File: config.mk
export PLATFORM = asap7
export DESIGN_NAME = button_debouncer
export DESIGN_NICKNAME = d
export VERILOG_FILES = /design/src/rtl/debounce_pkg.sv /design/src/rtl/db_channel.sv /design/src/rtl/button_debouncer.sv
export SDC_FILE = /design/constraint.sdc
export NUM_CORES = 1
export LEC_CHECK = 0
export ABC_AREA = 1
export BUFFER_PORTS_ARGS = -buffer_cell BUFx3_ASAP7_75t_R
export CORE_AREA = 1 1 12.4 12.6
export CORNER = WC
export CTS_BUF_LIST = BUFx8_ASAP7_75t_R
export CTS_CLUSTER_DIAMETER = 20
export CTS_CLUSTER_SIZE = 14
export DETAILED_ROUTE_END_ITERATION = 16
export DIE_AREA = 0 0 13.4 13.6
export PLACE_DENSITY = 0.65
export SLEW_MARGIN = 20
export SYNTH_ARGS = -nofsm -noshare
export SYNTH_HDL_FRONTEND = slang
export SYNTH_SLANG_ARGS = --single-unit
File: constraint.sdc
# times in ps, capacitances in fF
create_clock -name clk -period 1030 [get_ports clk]
set_clock_uncertainty 10 [all_clocks]
set_input_delay 103 -clock clk [delete_from_list [all_inputs] [get_ports clk]]
set_output_delay 103 -clock clk [all_outputs]
set_load 1 [all_outputs]
File: src/rtl/debounce_pkg.sv
// Shared definitions for the push-button debouncer: per-channel state encoding
// and the default settle time for the 50 MHz board clock.
package debounce_pkg;

  typedef enum logic [1:0] {
    S_LOW     = 2'd0,
    S_WAIT_HI = 2'd1,
    S_HIGH    = 2'd2,
    S_WAIT_LO = 2'd3
  } state_t;

  // 20 ms worth of 50 MHz clock cycles
  localparam int DEFAULT_STABLE_CYCLES = 50_000_000 / 50;

endpackage

File: src/rtl/db_channel.sv
// One debounced button: two-flop synchronizer feeding a settle-time FSM that
// emits a registered level plus single-cycle press/release pulses.
module db_channel
  import debounce_pkg::*;
#(
  parameter int STABLE_CYCLES = DEFAULT_STABLE_CYCLES
) (
  input  logic clk,
  input  logic reset,
  input  logic raw,
  output logic db_level,
  output logic db_press,
  output logic db_release
);

  localparam int CNT_W = $clog2(STABLE_CYCLES);
  localparam logic [CNT_W-1:0] CNT_LAST = CNT_W'(STABLE_CYCLES - 1);

  logic             s1;
  logic             s2;
  state_t           state;
  logic [CNT_W-1:0] cnt;

  // raw is asynchronous to clk, so only s2 is allowed to reach the FSM
  always_ff @(posedge clk or posedge reset) begin
    if (reset) begin
      s1 <= 1'b0;
      s2 <= 1'b0;
    end else begin
      s1 <= raw;
      s2 <= s1;
    end
  end

  // Any s2 change during a WAIT state drops back to the previous stable state,
  // so the counter always measures one uninterrupted run of the new level.
  always_ff @(posedge clk or posedge reset) begin
    if (reset) begin
      state      <= S_LOW;
      cnt        <= '0;
      db_level   <= 1'b0;
      db_press   <= 1'b0;
      db_release <= 1'b0;
    end else begin
      db_press   <= 1'b0;
      db_release <= 1'b0;
      case (state)
        S_LOW: begin
          if (s2) begin
            state <= S_WAIT_HI;
            cnt   <= '0;
          end
        end
        S_WAIT_HI: begin
          if (!s2) begin
            state <= S_LOW;
          end else if (cnt == CNT_LAST) begin
            state    <= S_HIGH;
            db_level <= 1'b1;
            db_press <= 1'b1;
          end else begin
            cnt <= cnt + 1'b1;
          end
        end
        S_HIGH: begin
          if (!s2) begin
            state <= S_WAIT_LO;
            cnt   <= '0;
          end
        end
        S_WAIT_LO: begin
          if (s2) begin
            state <= S_HIGH;
          end else if (cnt == CNT_LAST) begin
            state      <= S_LOW;
            db_level   <= 1'b0;
            db_release <= 1'b1;
          end else begin
            cnt <= cnt + 1'b1;
          end
        end
        default: begin
          state <= S_LOW;
        end
      endcase
    end
  end

endmodule

File: src/rtl/button_debouncer.sv
// N independent debounced button channels; each bit of the output buses comes
// from its own db_channel instance.
module button_debouncer
  import debounce_pkg::*;
#(
  parameter int N_CH          = 2,
  parameter int STABLE_CYCLES = DEFAULT_STABLE_CYCLES
) (
  input  logic            clk,
  input  logic            reset,
  input  logic [N_CH-1:0] raw,
  output logic [N_CH-1:0] db_level,
  output logic [N_CH-1:0] db_press,
  output logic [N_CH-1:0] db_release
);

  for (genvar i = 0; i < N_CH; i++) begin : g_ch
    db_channel #(
      .STABLE_CYCLES(STABLE_CYCLES)
    ) u_ch (
      .clk       (clk),
      .reset     (reset),
      .raw       (raw[i]),
      .db_level  (db_level[i]),
      .db_press  (db_press[i]),
      .db_release(db_release[i])
    );
  end

endmodule
Word-level counts from Yosys, hierarchy flattened
Index checks and enable logic that the tools add are counted.
W data, S select, Z words.
{ "totals": {"regBits": 54} }
{ "classes": {"n_addsub": 2, "n_mux": 46, "eq_ne": 24, "n_reduce_logical": 10} }
{ "ops": {"columns": ["op", "n"], "rows": [
  ["$mux W20", 10],
  ["$pmux W20 S4", 2],
  ["$add A20 B1 Y20 const B", 2],
  ["$eq A20 B20 Y1 const B", 2],
  ["$mux W2", 12],
  ["$mux W1", 18],
  ["$ne A2 B1 Y1 const B", 8],
  ["$pmux W2 S4", 2],
  ["$reduce_and A4 Y1", 4],
  ["$reduce_and A5 Y1", 2],
  ["$eq A2 B2 Y1 const B", 4],
  ["$ne A2 B2 Y1 const B", 4],
  ["$ne A3 B1 Y1 const B", 2],
  ["$ne A3 B3 Y1 const B", 2],
  ["$eq A2 B1 Y1 const B", 2],
  ["$logic_not A2 Y1", 2],
  ["$pmux W1 S2", 2],
  ["$reduce_bool A2 Y1", 2]
]} }

Longest topological paths before layout
Gate-level depths: netlist of the first run.
{ "logic_depth": {"ltp_word": 4, "mapped_depth": 11, "mapped_depth_nobuf": 9} }

By module
A second synthesis of the first run with hierarchy kept.
{ "unflattened": {"cells_unflattened": 463, "area_unflattened_um2": 60.711} }
{ "by_module_without_submodules": {"columns": ["mod", "seq_area_each_um2", "instances", "area_each_um2", "cells_each"], "rows": [
  ["db_channel at g_ch[1].u_ch", 10.235, 1, 31.566, 237],
  ["db_channel at g_ch[0].u_ch", 10.235, 1, 29.145, 226]
]} }

Worst setup path after synthesis of the first run
No wires, ideal clock.
{ "synth_path": {"path_type": "register to register", "startpoint": "register g_ch[0].u_ch.cnt[0]", "endpoint": "register g_ch[0].u_ch.cnt[13]", "arrival_time_ps": 388.4, "slack_ps": 594.4, "synth_period_minus_slack_ps": 435.6, "setup_ps": 37.2, "path_buffers": 1, "stages_incl_launch_ff": 10, "cell_sequence": "DFFASRHQNx1 > NOR2x2 > AND2x4 > INVx4 > NOR2x2 > INVx2 > OAI21x1 > BUFx6f > NAND2x1 > OAI21x1"} }
{ "synth_via": {"elab_chain_cells": 4} }
{ "synth_rtl": {"columns": ["item", "line", "text"], "rows": [
  ["from (decl)", "db_channel.sv:22", "logic [CNT_W-1:0] cnt;"],
  ["from (signal assigned)", "db_channel.sv:62", "cnt <= cnt + 1'b1;"],
  ["from (signal assigned)", "db_channel.sv:79", "cnt <= cnt + 1'b1;"],
  ["$add A20 B1 Y20 or $eq A20 B20 Y1 (tied branches)", null, null],
  ["$mux W20 *", "db_channel.sv:57, db_channel.sv:74", null],
  ["$mux W20, on equally long branches", "db_channel.sv:72, db_channel.sv:55", null],
  ["$pmux W20 S4 *", "db_channel.sv:47", "case (state)"]
]} }
Mark *: on every way between the ends. The rest lies on a longest branch, timed or not. The select of a mux whose other input is x is not followed.
A chain may end at the register's enable or synchronous reset.

Final worst setup path of the first run
{ "layout_path": {"startpoint": "register g_ch[0].u_ch.state[0]", "endpoint": "register g_ch[0].u_ch.cnt[14]"} }
{ "layout_via": {"elab_chain_cells": 3} }
{ "layout_rtl": {"columns": ["item", "line", "text"], "rows": [
  ["from (decl)", "db_channel.sv:21", "state_t state;"],
  ["from (signal assigned)", "db_channel.sv:39", "state <= S_LOW;"],
  ["from (signal assigned)", "db_channel.sv:50", "state <= S_WAIT_HI;"],
  ["from (signal assigned)", "db_channel.sv:56", "state <= S_LOW;"],
  ["$eq A2 B2 Y1, or another cell as far along", "db_channel.sv:47", null],
  ["$ne A2 B2 Y1 (no source line) or $ne A2 B1 Y1 (tied branches)", null, null],
  ["$reduce_and A4 Y1 (no source line)", null, null]
]} }
Several ways; a longest one is shown, not always the timed one.

==> flow_summary.toml, run 1 <==
[status]
outcome = "finished clean"

[worst_setup_path]
critPathLaunchType = "flop"
cp.required_ps = 1062
worstSetupEndpointType = "flop"
arrival_ps = 575
crit_path_max_fanout = 18
worst-setup-path-type = "reg -> reg"

[sta]
fin_crit_sh_pct = 52.75
worst_pin_slew_ps = 206.8
final-hold-violation-count = 0
whs_ps = 15.72
drv_slew = 0
setup_tns_ps = 0
setup_violations = 0
fin_crit_ps = 543.4
rsz0062_at_grt = "no"
clock.fmax_mhz = 1840
maxSlewHeadroom_pct = 35.37

[routing]
vias = 3483
drtIter0Drc = 75
dr_wl_m3_um = 497
viasPerCell = 6.047
dr_wl_m4_um = 36
drt_pre_antenna_iters = 3
ant_nets = 0
wl_m2_um = 338
drc_errors = 0
avgRoutedWirePerCell_um = 1.535
drt-total-wl_um = 884

[floorplanning]
dieArea_um2 = 182.2
die_h_um = 13.60
rows = 42
initial_core_util_pct = 43.91
die_w_um = 13.40
core_area_um2 = 128.6
boundaryPins = 10

[global_routing]
grtUsagem4_pct = 1.626
use_m3_pct = 14.64
use_m2_pct = 13.39
grt_max_degree = 32
grt_pass1_wl_mm = 1.512
grtUsageTotal_pct = 6.399
grt_pass1_vias = 3320
grt-ovfl-total = 0
busiest_layer = "M3"

[finish]
fill_cells = 699
n_antenna_cell = 0
area_growth_pct = 10.59
num-nets-final = 495
final_util_pct = 48.56
drive_gt1_share_pct = 17.89

[yosys]
synth-seq-cells = 54
syn_area_per_cell_um2 = 0.1307
seq_area_frac_synth_pct = 36.25
synth_warnings = 1
synthCells = 432
synth.distinct_cells = 33
synth-main-ff-cell = "DFFASRHQNx1"
synthArstFlopShare_pct = 100.0
syn-cell-area_um2 = 56.47

[cts]
numCtsBuffers = 5
cts_setup_buffers = 0
clock-sinks = 54
htreeDepth = 2
clock_latency_ps = 72
clockBufferDepth = 2
cts_hold_buf = 0
cts_root_buf = "BUFx8"
clk_pin_slew_ps = 30
cts_tree = "built"
post_cts_resized = 0

[power]
leakagePower_nw = 633.2
clkPwrFrac_pct = 43.9
ir_worst_vdd_mv = 0.7723
pwr-share-seq_pct = 41.1
netSwitchingFraction_pct = 31.11
p_per_area_nw_per_um2 = 1318
intPower_uw = 56.07
p_sw_uw = 25.61
power_frac_comb_pct = 14.9

[placement]
dp_hpwl_um = 677.8
port_buffers = 9
place.gp.congestion = 0.5131

[flow_run]
drv_cap = 0

[hold_path]
hold_class = "in -> reg"
==> sequential cells by signal, summed over array words and instances, names as in the netlist <==
signal and count:
g_ch.u_ch.db_press 2, g_ch.u_ch.db_level 2, g_ch.u_ch.cnt 40, g_ch.u_ch.state 4, g_ch.u_ch.db_release 2, g_ch.u_ch.s1 2
g_ch.u_ch.s2 2
==> cell type report <==
type                            instances  area (um2)  area share, %
Clock buffer                            8       1.400          2.241
Inverter                               64       2.960          4.740
Multi-Input combinational cell        296       31.30          50.13
Sequential cell                        54       20.47          32.78
Tap cell                               84       2.449          3.922
Tie cell                               54       2.362          3.782
Timing Repair Buffer                   16       1.502          2.405
==> logic make-up (layout without fill, tap and decap cells) <==
group / Yosys count / in the layout / share of synthesized area, %
buf+inv: 81 / 88 / 8.237
simple gates: 198 / 198 / 34.96
xor+xnor: 12 / 12 / 3.408
other cells: 1 / 54 / 0.07746
flops: 54 / 54 / 36.25
compound gates: 86 / 86 / 17.07
==> power by group through the flow <==
stage          clock [mW]  combinational (mW)  sequential, mW
3_3_place_gp            0              0.0118          0.0346
6_report           0.0362              0.0123          0.0339
5_1_grt            0.0383              0.0131          0.0341
3_5_place_dp            0              0.0119          0.0346
4_1_cts            0.0367              0.0120          0.0339
2_1_floorplan           0              0.0115          0.0342
==> critical path: stages, from the launching register on <==
cell         delay [ps]
DFFASRHQNx1         163
NOR3x2               67
INVx1                26
NOR2x1               23
NAND2x1              32
OAI21x1              20
BUFx2                75
NOR2x1               43
NOR2x1               27
NOR2x1               20
==> worst paths after layout <==
path	from	end	slack, ps	cells past startpoint
worst max-delay path	g_ch[0].u_ch.state[0]$_DFFE_PP0P_	g_ch[0].u_ch.cnt[14]$_DFFE_PP0P_	487	9
worst min-delay path	raw[1]	g_ch[1].u_ch.s1$_DFF_PP0_	16	1
worst max register to register	g_ch[0].u_ch.state[0]$_DFFE_PP0P_	g_ch[0].u_ch.cnt[14]$_DFFE_PP0P_	487	9
worst min register to register	g_ch[1].u_ch.s1$_DFF_PP0_	g_ch[1].u_ch.s2$_DFF_PP0_	57	1
max in group asynchronous	reset	g_ch[0].u_ch.state[0]$_DFFE_PP0P_	765	3
min in group asynchronous	reset	g_ch[1].u_ch.cnt[2]$_DFFE_PP0P_	67	2
==> Yosys cell counts, types with 2 or more instances <==
cell | number | share of area [%]
NAND2x2 | 2 | 0.52
INVx2 | 3 | 0.31
XOR2x2 | 7 | 2.0
AO21x1 | 15 | 2.3
NOR2x2 | 6 | 1.5
NOR3x1 | 4 | 1.1
NOR2x1 | 72 | 11
INVx3 | 2 | 0.26
XNOR2x2 | 5 | 1.4
OR2x2 | 2 | 0.31
AO21x2 | 3 | 0.54
NAND2x1 | 58 | 9.0
AND3x1 | 10 | 1.5
INVx1 | 58 | 4.5
AND4x1 | 3 | 0.54
OAI22x1 | 3 | 0.77
BUFx3 | 2 | 0.31
DFFASRHQNx1 | 54 | 36
OA21x2 | 8 | 1.4
AOI21x1 | 23 | 4.8
BUFx2 | 9 | 1.2
BUFx6f | 6 | 1.5
OAI21x1 | 33 | 6.8
NAND3x1 | 12 | 3.4
AND2x2 | 19 | 2.9
NAND3x2 | 2 | 1.0
OR4x1 | 5 | 0.90
==> cell usage in the layout (no fill, tap or decap), types with 12 or more instances in the layout <==
cell type,synthesis,layout
DFFASRHQNx1,54,54
AOI21x1,23,23
INVx1,58,57
NAND2x1,58,58
TIEHIx1,1,54
NOR2x1,72,72
OAI21x1,33,33
AO21x1,15,15
AND2x2,19,19
NAND3x1,12,12
==> stage by stage <==
| stage | area, um2 | setup WS, ps | std cells | power, mW |
|---|---|---|---|---|
| final | 62.45 | 486.6 | 576 | 0.08231 |
| after detailed placement | 60.55 | 450.0 | 564 | 0.04658 |
| after CTS | 61.95 | 447.3 | 572 | 0.08252 |
| after floorplan | 58.79 | 594.4 | 485 | 0.04572 |
| after global placement | 60.55 | 462.1 | 564 | 0.04641 |
| after global routing | 62.45 | 458.5 | 576 | 0.08547 |
==> metal layers <==
layer  vias up  part of all wire, %
M7           -                    0
M3          81                   56
M4          10                  4.1
M1        1410                    -
M5           0                  1.4
M2        1982                   38
M6           0                    0
No activity file was read; power rests on OpenSTA's default activity.
==> run 2, diff against run 1 <==
--- a/config.mk
+++ b/config.mk
@@ -14,7 +14,7 @@
 export CTS_CLUSTER_SIZE = 14
 export DETAILED_ROUTE_END_ITERATION = 16
 export DIE_AREA = 0 0 13.4 13.6
-export PLACE_DENSITY = 0.65
+export PLACE_DENSITY = 0.67
 export SLEW_MARGIN = 20
 export SYNTH_ARGS = -nofsm -noshare
 export SYNTH_HDL_FRONTEND = slang
==> constraint.sdc (replaced) <==
# times in ps, capacitances in fF
create_clock -name clk -period 490 [get_ports clk]
set_clock_uncertainty 10 [all_clocks]
set_input_delay 49 -clock clk [delete_from_list [all_inputs] [get_ports clk]]
set_output_delay 49 -clock clk [all_outputs]
set_load 1 [all_outputs]
==> flow_summary.toml, run 2 (synthesis gave the netlist of run 1 again) <==
[power]
clkPwrFrac_pct = 38.6
leakagePower_nw = 652.5
p_per_area_nw_per_um2 = 2520
p_sw_uw = 54.76
ir_worst_vdd_mv = 1.206
netSwitchingFraction_pct = 34.16
power_frac_comb_pct = 18.2
intPower_uw = 104.9
pwr-share-seq_pct = 43.2
finalPower_uw = 160.3

[finish]
seq_area_um2 = 20.47
n_antenna_cell = 0
reg_top3 = "g_ch.u_ch.cnt: 40 flops, g_ch.u_ch.state: 4 flops"
largest_reg_flops = 40
drive_gt1_share_pct = 21.40
area_growth_pct = 12.65
final_common_cell = "NOR2x1"
multiInputGateArea_um2 = 31.30
num-nets-final = 517
layout_common_cells = "NOR2x1, NAND2x1, INVx1"
fill_cells = 673
top_register = "g_ch.u_ch.cnt"

[sta]
clock.fmax_mhz = 2139
final-hold-violation-count = 0
maxSlewHeadroom_pct = 42.97
drv_slew = 0
rsz0062_at_grt = "no"
fin_crit_ps = 467.5
setup_violations = 0
fin_crit_sh_pct = 95.42
worst_pin_slew_ps = 182.5
setup_tns_ps = 0

[floorplanning]
initial_core_util_pct = 43.91
rows = 42
die_h_um = 13.60
dieArea_um2 = 182.2
die_w_um = 13.40
core_area_um2 = 128.6
boundaryPins = 10

[cts]
cts_tree = "built"
cts_hold_buf = 5
post_cts_resized = 0
cts_root_buf = "BUFx8"
clock_latency_ps = 72
clock-sinks = 54
cts_setup_buffers = 0
clk_pin_slew_ps = 28
htreeDepth = 2
numCtsBuffers = 5
clockBufferDepth = 2

[placement]
place.gp.congestion = 0.5260
port_buffers = 9
dp_hpwl_um = 713.6

[global_routing]
grt-ovfl-total = 0
grt_pass1_wl_mm = 1.533
grtUsageTotal_pct = 6.595
grt_pass1_vias = 3348
grt_max_degree = 38

[worst_setup_path]
worstSetupEndpointType = "flop"
critPathLaunchType = "flop"
worst-setup-path-type = "reg -> reg"
cp.required_ps = 520
crit_path_max_fanout = 10
arrival_ps = 498

[routing]
ant_nets = 0
vias = 3603
avgRoutedWirePerCell_um = 1.513
viasPerCell = 6.025
drt-total-wl_um = 905
drc_errors = 0
drt_pre_antenna_iters = 2
drtIter0Drc = 36

[status]
outcome = "finished clean"

[hold_path]
hold_class = "in -> reg"

[flow_run]
drv_cap = 0
run 2: power groups by stage:
stage                     logic (mW)  clock network [mW]  registers, mW
after global routing          0.0307              0.0674         0.0695
after floorplan               0.0236                   0         0.0719
after detailed placement      0.0287                   0         0.0709
final                         0.0292              0.0618         0.0693
after global placement        0.0286                   0         0.0709
after CTS                     0.0293              0.0640         0.0693
run 2: worst paths after layout:
path / start / endpoint / slack (ps) / depth (start not counted)
hold / removal: raw[0] / g_ch[0].u_ch.s1$_DFF_PP0_ / 16 / 3
hold reg to reg: g_ch[0].u_ch.s1$_DFF_PP0_ / g_ch[0].u_ch.s2$_DFF_PP0_ / 60 / 1
setup / recovery: g_ch[0].u_ch.cnt[1]$_DFFE_PP0P_ / g_ch[0].u_ch.cnt[13]$_DFFE_PP0P_ / 22 / 9
max in group asynchronous: reset / g_ch[1].u_ch.cnt[12]$_DFFE_PP0P_ / 308 / 4
setup reg to reg: g_ch[0].u_ch.cnt[1]$_DFFE_PP0P_ / g_ch[0].u_ch.cnt[13]$_DFFE_PP0P_ / 22 / 9
min in group asynchronous: reset / g_ch[0].u_ch.s2$_DFF_PP0_ / 21 / 3
run 2: cell type report:
class | count | share of cell area, %
multi-input combinational | 296 | 49.21
sequential | 54 | 32.18
timing repair buffer | 38 | 4.722
inverter | 64 | 4.653
tap | 84 | 3.851
tie | 54 | 3.713
clock buffer | 5 | 1.375
clock inverter | 3 | 0.2980
run 2: routing by layer:
| layer | vias to the layer above | GRT usage (%) | wire length (um) |
|---|---|---|---|
| M7 | - | 0 | 0 |
| M6 | 0 | 0 | 0 |
| M5 | 0 | 1.353 | 12 |
| M4 | 10 | 1.780 | 45 |
| M3 | 95 | 13.44 | 451 |
| M2 | 2044 | 15.48 | 396 |
| M1 | 1454 | - | - |
run 2: stage by stage:
| step | setup WS [ps] | cells | cell area (um2) | hold slack [ps] | util (%) |
|---|---|---|---|---|---|
| floorplan | 54.42 | 485 | 58.79 | 20.14 | - |
| global placement | 31.49 | 585 | 62.18 | 43.65 | 48.36 |
| detailed placement | 26.70 | 585 | 62.18 | 44.01 | 48.36 |
| CTS | 22.46 | 598 | 63.61 | 14.86 | 49.47 |
| global route | 5.331 | 598 | 63.61 | 13.64 | 49.47 |
| finish | 22.46 | 598 | 63.61 | 16.44 | 49.47 |
run 2: worst max-delay path, stage by stage, from the launching register on:
cell         delay, ps
DFFASRHQNx1        111
NOR2x2              35
AND2x4              42
INVx4               13
NOR2x2              18
INVx2               18
OAI21x1             72
BUFx2               75
NAND2x1             23
OAI21x1             15
==> run 3, diff against run 2 <==
--- a/config.mk
+++ b/config.mk
@@ -9,11 +9,11 @@
 export BUFFER_PORTS_ARGS = -buffer_cell BUFx3_ASAP7_75t_R
 export CORE_AREA = 1 1 12.4 12.6
 export CORNER = WC
-export CTS_BUF_LIST = BUFx8_ASAP7_75t_R
 export CTS_CLUSTER_DIAMETER = 20
 export CTS_CLUSTER_SIZE = 14
 export DETAILED_ROUTE_END_ITERATION = 16
 export DIE_AREA = 0 0 13.4 13.6
+export HOLD_SLACK_MARGIN = 3.0
 export PLACE_DENSITY = 0.67
 export SLEW_MARGIN = 20
 export SYNTH_ARGS = -nofsm -noshare
==> flow_summary.toml, run 3 (synthesis gave the netlist of run 1 again) <==
[cts]
clk_pin_slew_ps = 45
cts_setup_buffers = 0
cts_root_buf = "BUFx4"
clock-sinks = 54
clockBufferDepth = 2
numCtsBuffers = 5
htreeDepth = 2
clock_latency_ps = 87
cts_tree = "built"

[floorplanning]
boundaryPins = 10
die_h_um = 13.60
die_w_um = 13.40
rows = 42
dieArea_um2 = 182.2
core_area_um2 = 128.6
initial_core_util_pct = 43.91

[worst_setup_path]
worst-setup-path-type = "reg -> reg"
cpPeakStageDelay_ps = 117
cp_cell_sequence = "NOR2x2 -> AND2x4 -> INVx4 -> NOR2x2 -> INVx2 -> OAI21x1 -> BUFx2 -> NAND2x1 -> OAI21x1"
cp.required_ps = 537
crit_path_max_fanout = 10
arrival_ps = 520
reg2regPathDepth = 9
worstSetupEndpointType = "flop"
cp_slowest_cell = "DFFASRHQNx1"
critPathLaunchType = "flop"

[global_routing]
grt_pass1_vias = 3378
grt_max_degree = 38
grtUsageTotal_pct = 6.622
grt_pass1_wl_mm = 1.540
grt-ovfl-total = 0

[finish]
seq_area_um2 = 20.47
final_util_pct = 49.58
largest_reg_flops = 40
reg_top3 = "g_ch.u_ch.cnt: 40 flops, g_ch.u_ch.state: 4 flops"
multiInputGateArea_um2 = 31.30
layout_common_cells = "NOR2x1, NAND2x1, INVx1"
final_common_cell = "NOR2x1"
top_register = "g_ch.u_ch.cnt"
n_antenna_cell = 0
num-nets-final = 520
fill_cells = 673
drive_gt1_share_pct = 21.86
area_growth_pct = 12.91
finalInstanceArea_um2 = 63.76

[power]
leakagePower_nw = 654.2
netSwitchingFraction_pct = 33.99
power_frac_comb_pct = 18.5
pwr-share-seq_pct = 43.2
clkPwrFrac_pct = 38.2
p_sw_uw = 54.14
finalPower_uw = 159.3
ir_worst_vdd_mv = 1.191
intPower_uw = 104.5
p_per_area_nw_per_um2 = 2498

[routing]
drc_errors = 0
drtIter0Drc = 35
drt-total-wl_um = 912
vias = 3588
avgRoutedWirePerCell_um = 1.517
viasPerCell = 5.970
drt_pre_antenna_iters = 3
ant_nets = 0

[status]
outcome = "finished clean"

[sta]
fin_crit_ps = 472.9
whs_ps = 22.71
rsz0062_at_grt = "no"
drv_slew = 0
maxSlewHeadroom_pct = 43.17
setup_tns_ps = 0
final-hold-violation-count = 0
setup_violations = 0
clock.fmax_mhz = 2115
fin_crit_sh_pct = 96.51
worst_pin_slew_ps = 181.9

[flow_run]
drv_cap = 0

[placement]
place_area_um2 = 62.18
port_buffers = 9
dp_hpwl_um = 713.6
place.gp.congestion = 0.5260

[hold_path]
hold_class = "in -> reg"
holdPathStages = 4
-- run 3: cell count changes in the layout (fill, tap and decap cells not counted), sizes merged --
cell	delta
BUF	+5
INV	-2
-- run 3: worst paths after layout --
kind / startpoint / end / slack (ps)
worst min-delay path: raw[0] / g_ch[0].u_ch.s1$_DFF_PP0_ / 23
max in group asynchronous: reset / g_ch[1].u_ch.cnt[13]$_DFFE_PP0P_ / 298
worst max register to register: g_ch[0].u_ch.cnt[1]$_DFFE_PP0P_ / g_ch[0].u_ch.cnt[13]$_DFFE_PP0P_ / 17
min in group asynchronous: reset / g_ch[0].u_ch.s2$_DFF_PP0_ / 26
worst max-delay path: g_ch[0].u_ch.cnt[1]$_DFFE_PP0P_ / g_ch[0].u_ch.cnt[13]$_DFFE_PP0P_ / 17
worst min register to register: g_ch[0].u_ch.s1$_DFF_PP0_ / g_ch[0].u_ch.s2$_DFF_PP0_ / 59
-- run 3: what timing repair did --
action,CTS,global route
hold endpoints to repair,19,0
hold buffers,8,0
resized for setup,0,0
-- run 3: through the flow --
step	setup slack, ps	cells
2_1_floorplan	54.42	485
3_3_place_gp	31.49	585
3_5_place_dp	26.70	585
4_1_cts	18.05	601
5_1_grt	1.144	601
6_report	17.09	601
-- run 3: power groups by stage --
stage,Sequential [mW],Clock [mW],Combinational (mW)
after global routing,0.0691,0.0661,0.0310
after global placement,0.0709,0,0.0286
final,0.0689,0.0609,0.0295
after floorplan,0.0719,0,0.0236
after CTS,0.0689,0.0629,0.0296
after detailed placement,0.0709,0,0.0287
-- run 3: critical path, delay by kind of cell (launching register included) --
family          cells  cell delay (ps)
compound gates      2               87
buf+inv             3              106
flops               1              117
simple gates        4              119
-- run 3: final cells by class --
cell class | instances | share of cell area, %
flip-flops and latches | 54 | 32.11
tie cells | 54 | 3.705
clock buffers | 7 | 1.441
clock inverters | 1 | 0.1143
inverters | 64 | 4.642
well taps | 84 | 3.842
repair buffers | 41 | 5.054
multi-input cells | 296 | 49.10
-- run 3: layer usage --
| layer | vias up | wire [um] | GRT usage [%] |
|---|---|---|---|
| M7 | - | 0 | 0 |
| M6 | 0 | 0 | 0 |
| M5 | 0 | 11 | 1.306 |
| M4 | 9 | 43 | 1.758 |
| M3 | 85 | 458 | 13.61 |
| M2 | 2034 | 399 | 15.48 |
| M1 | 1460 | - | - |
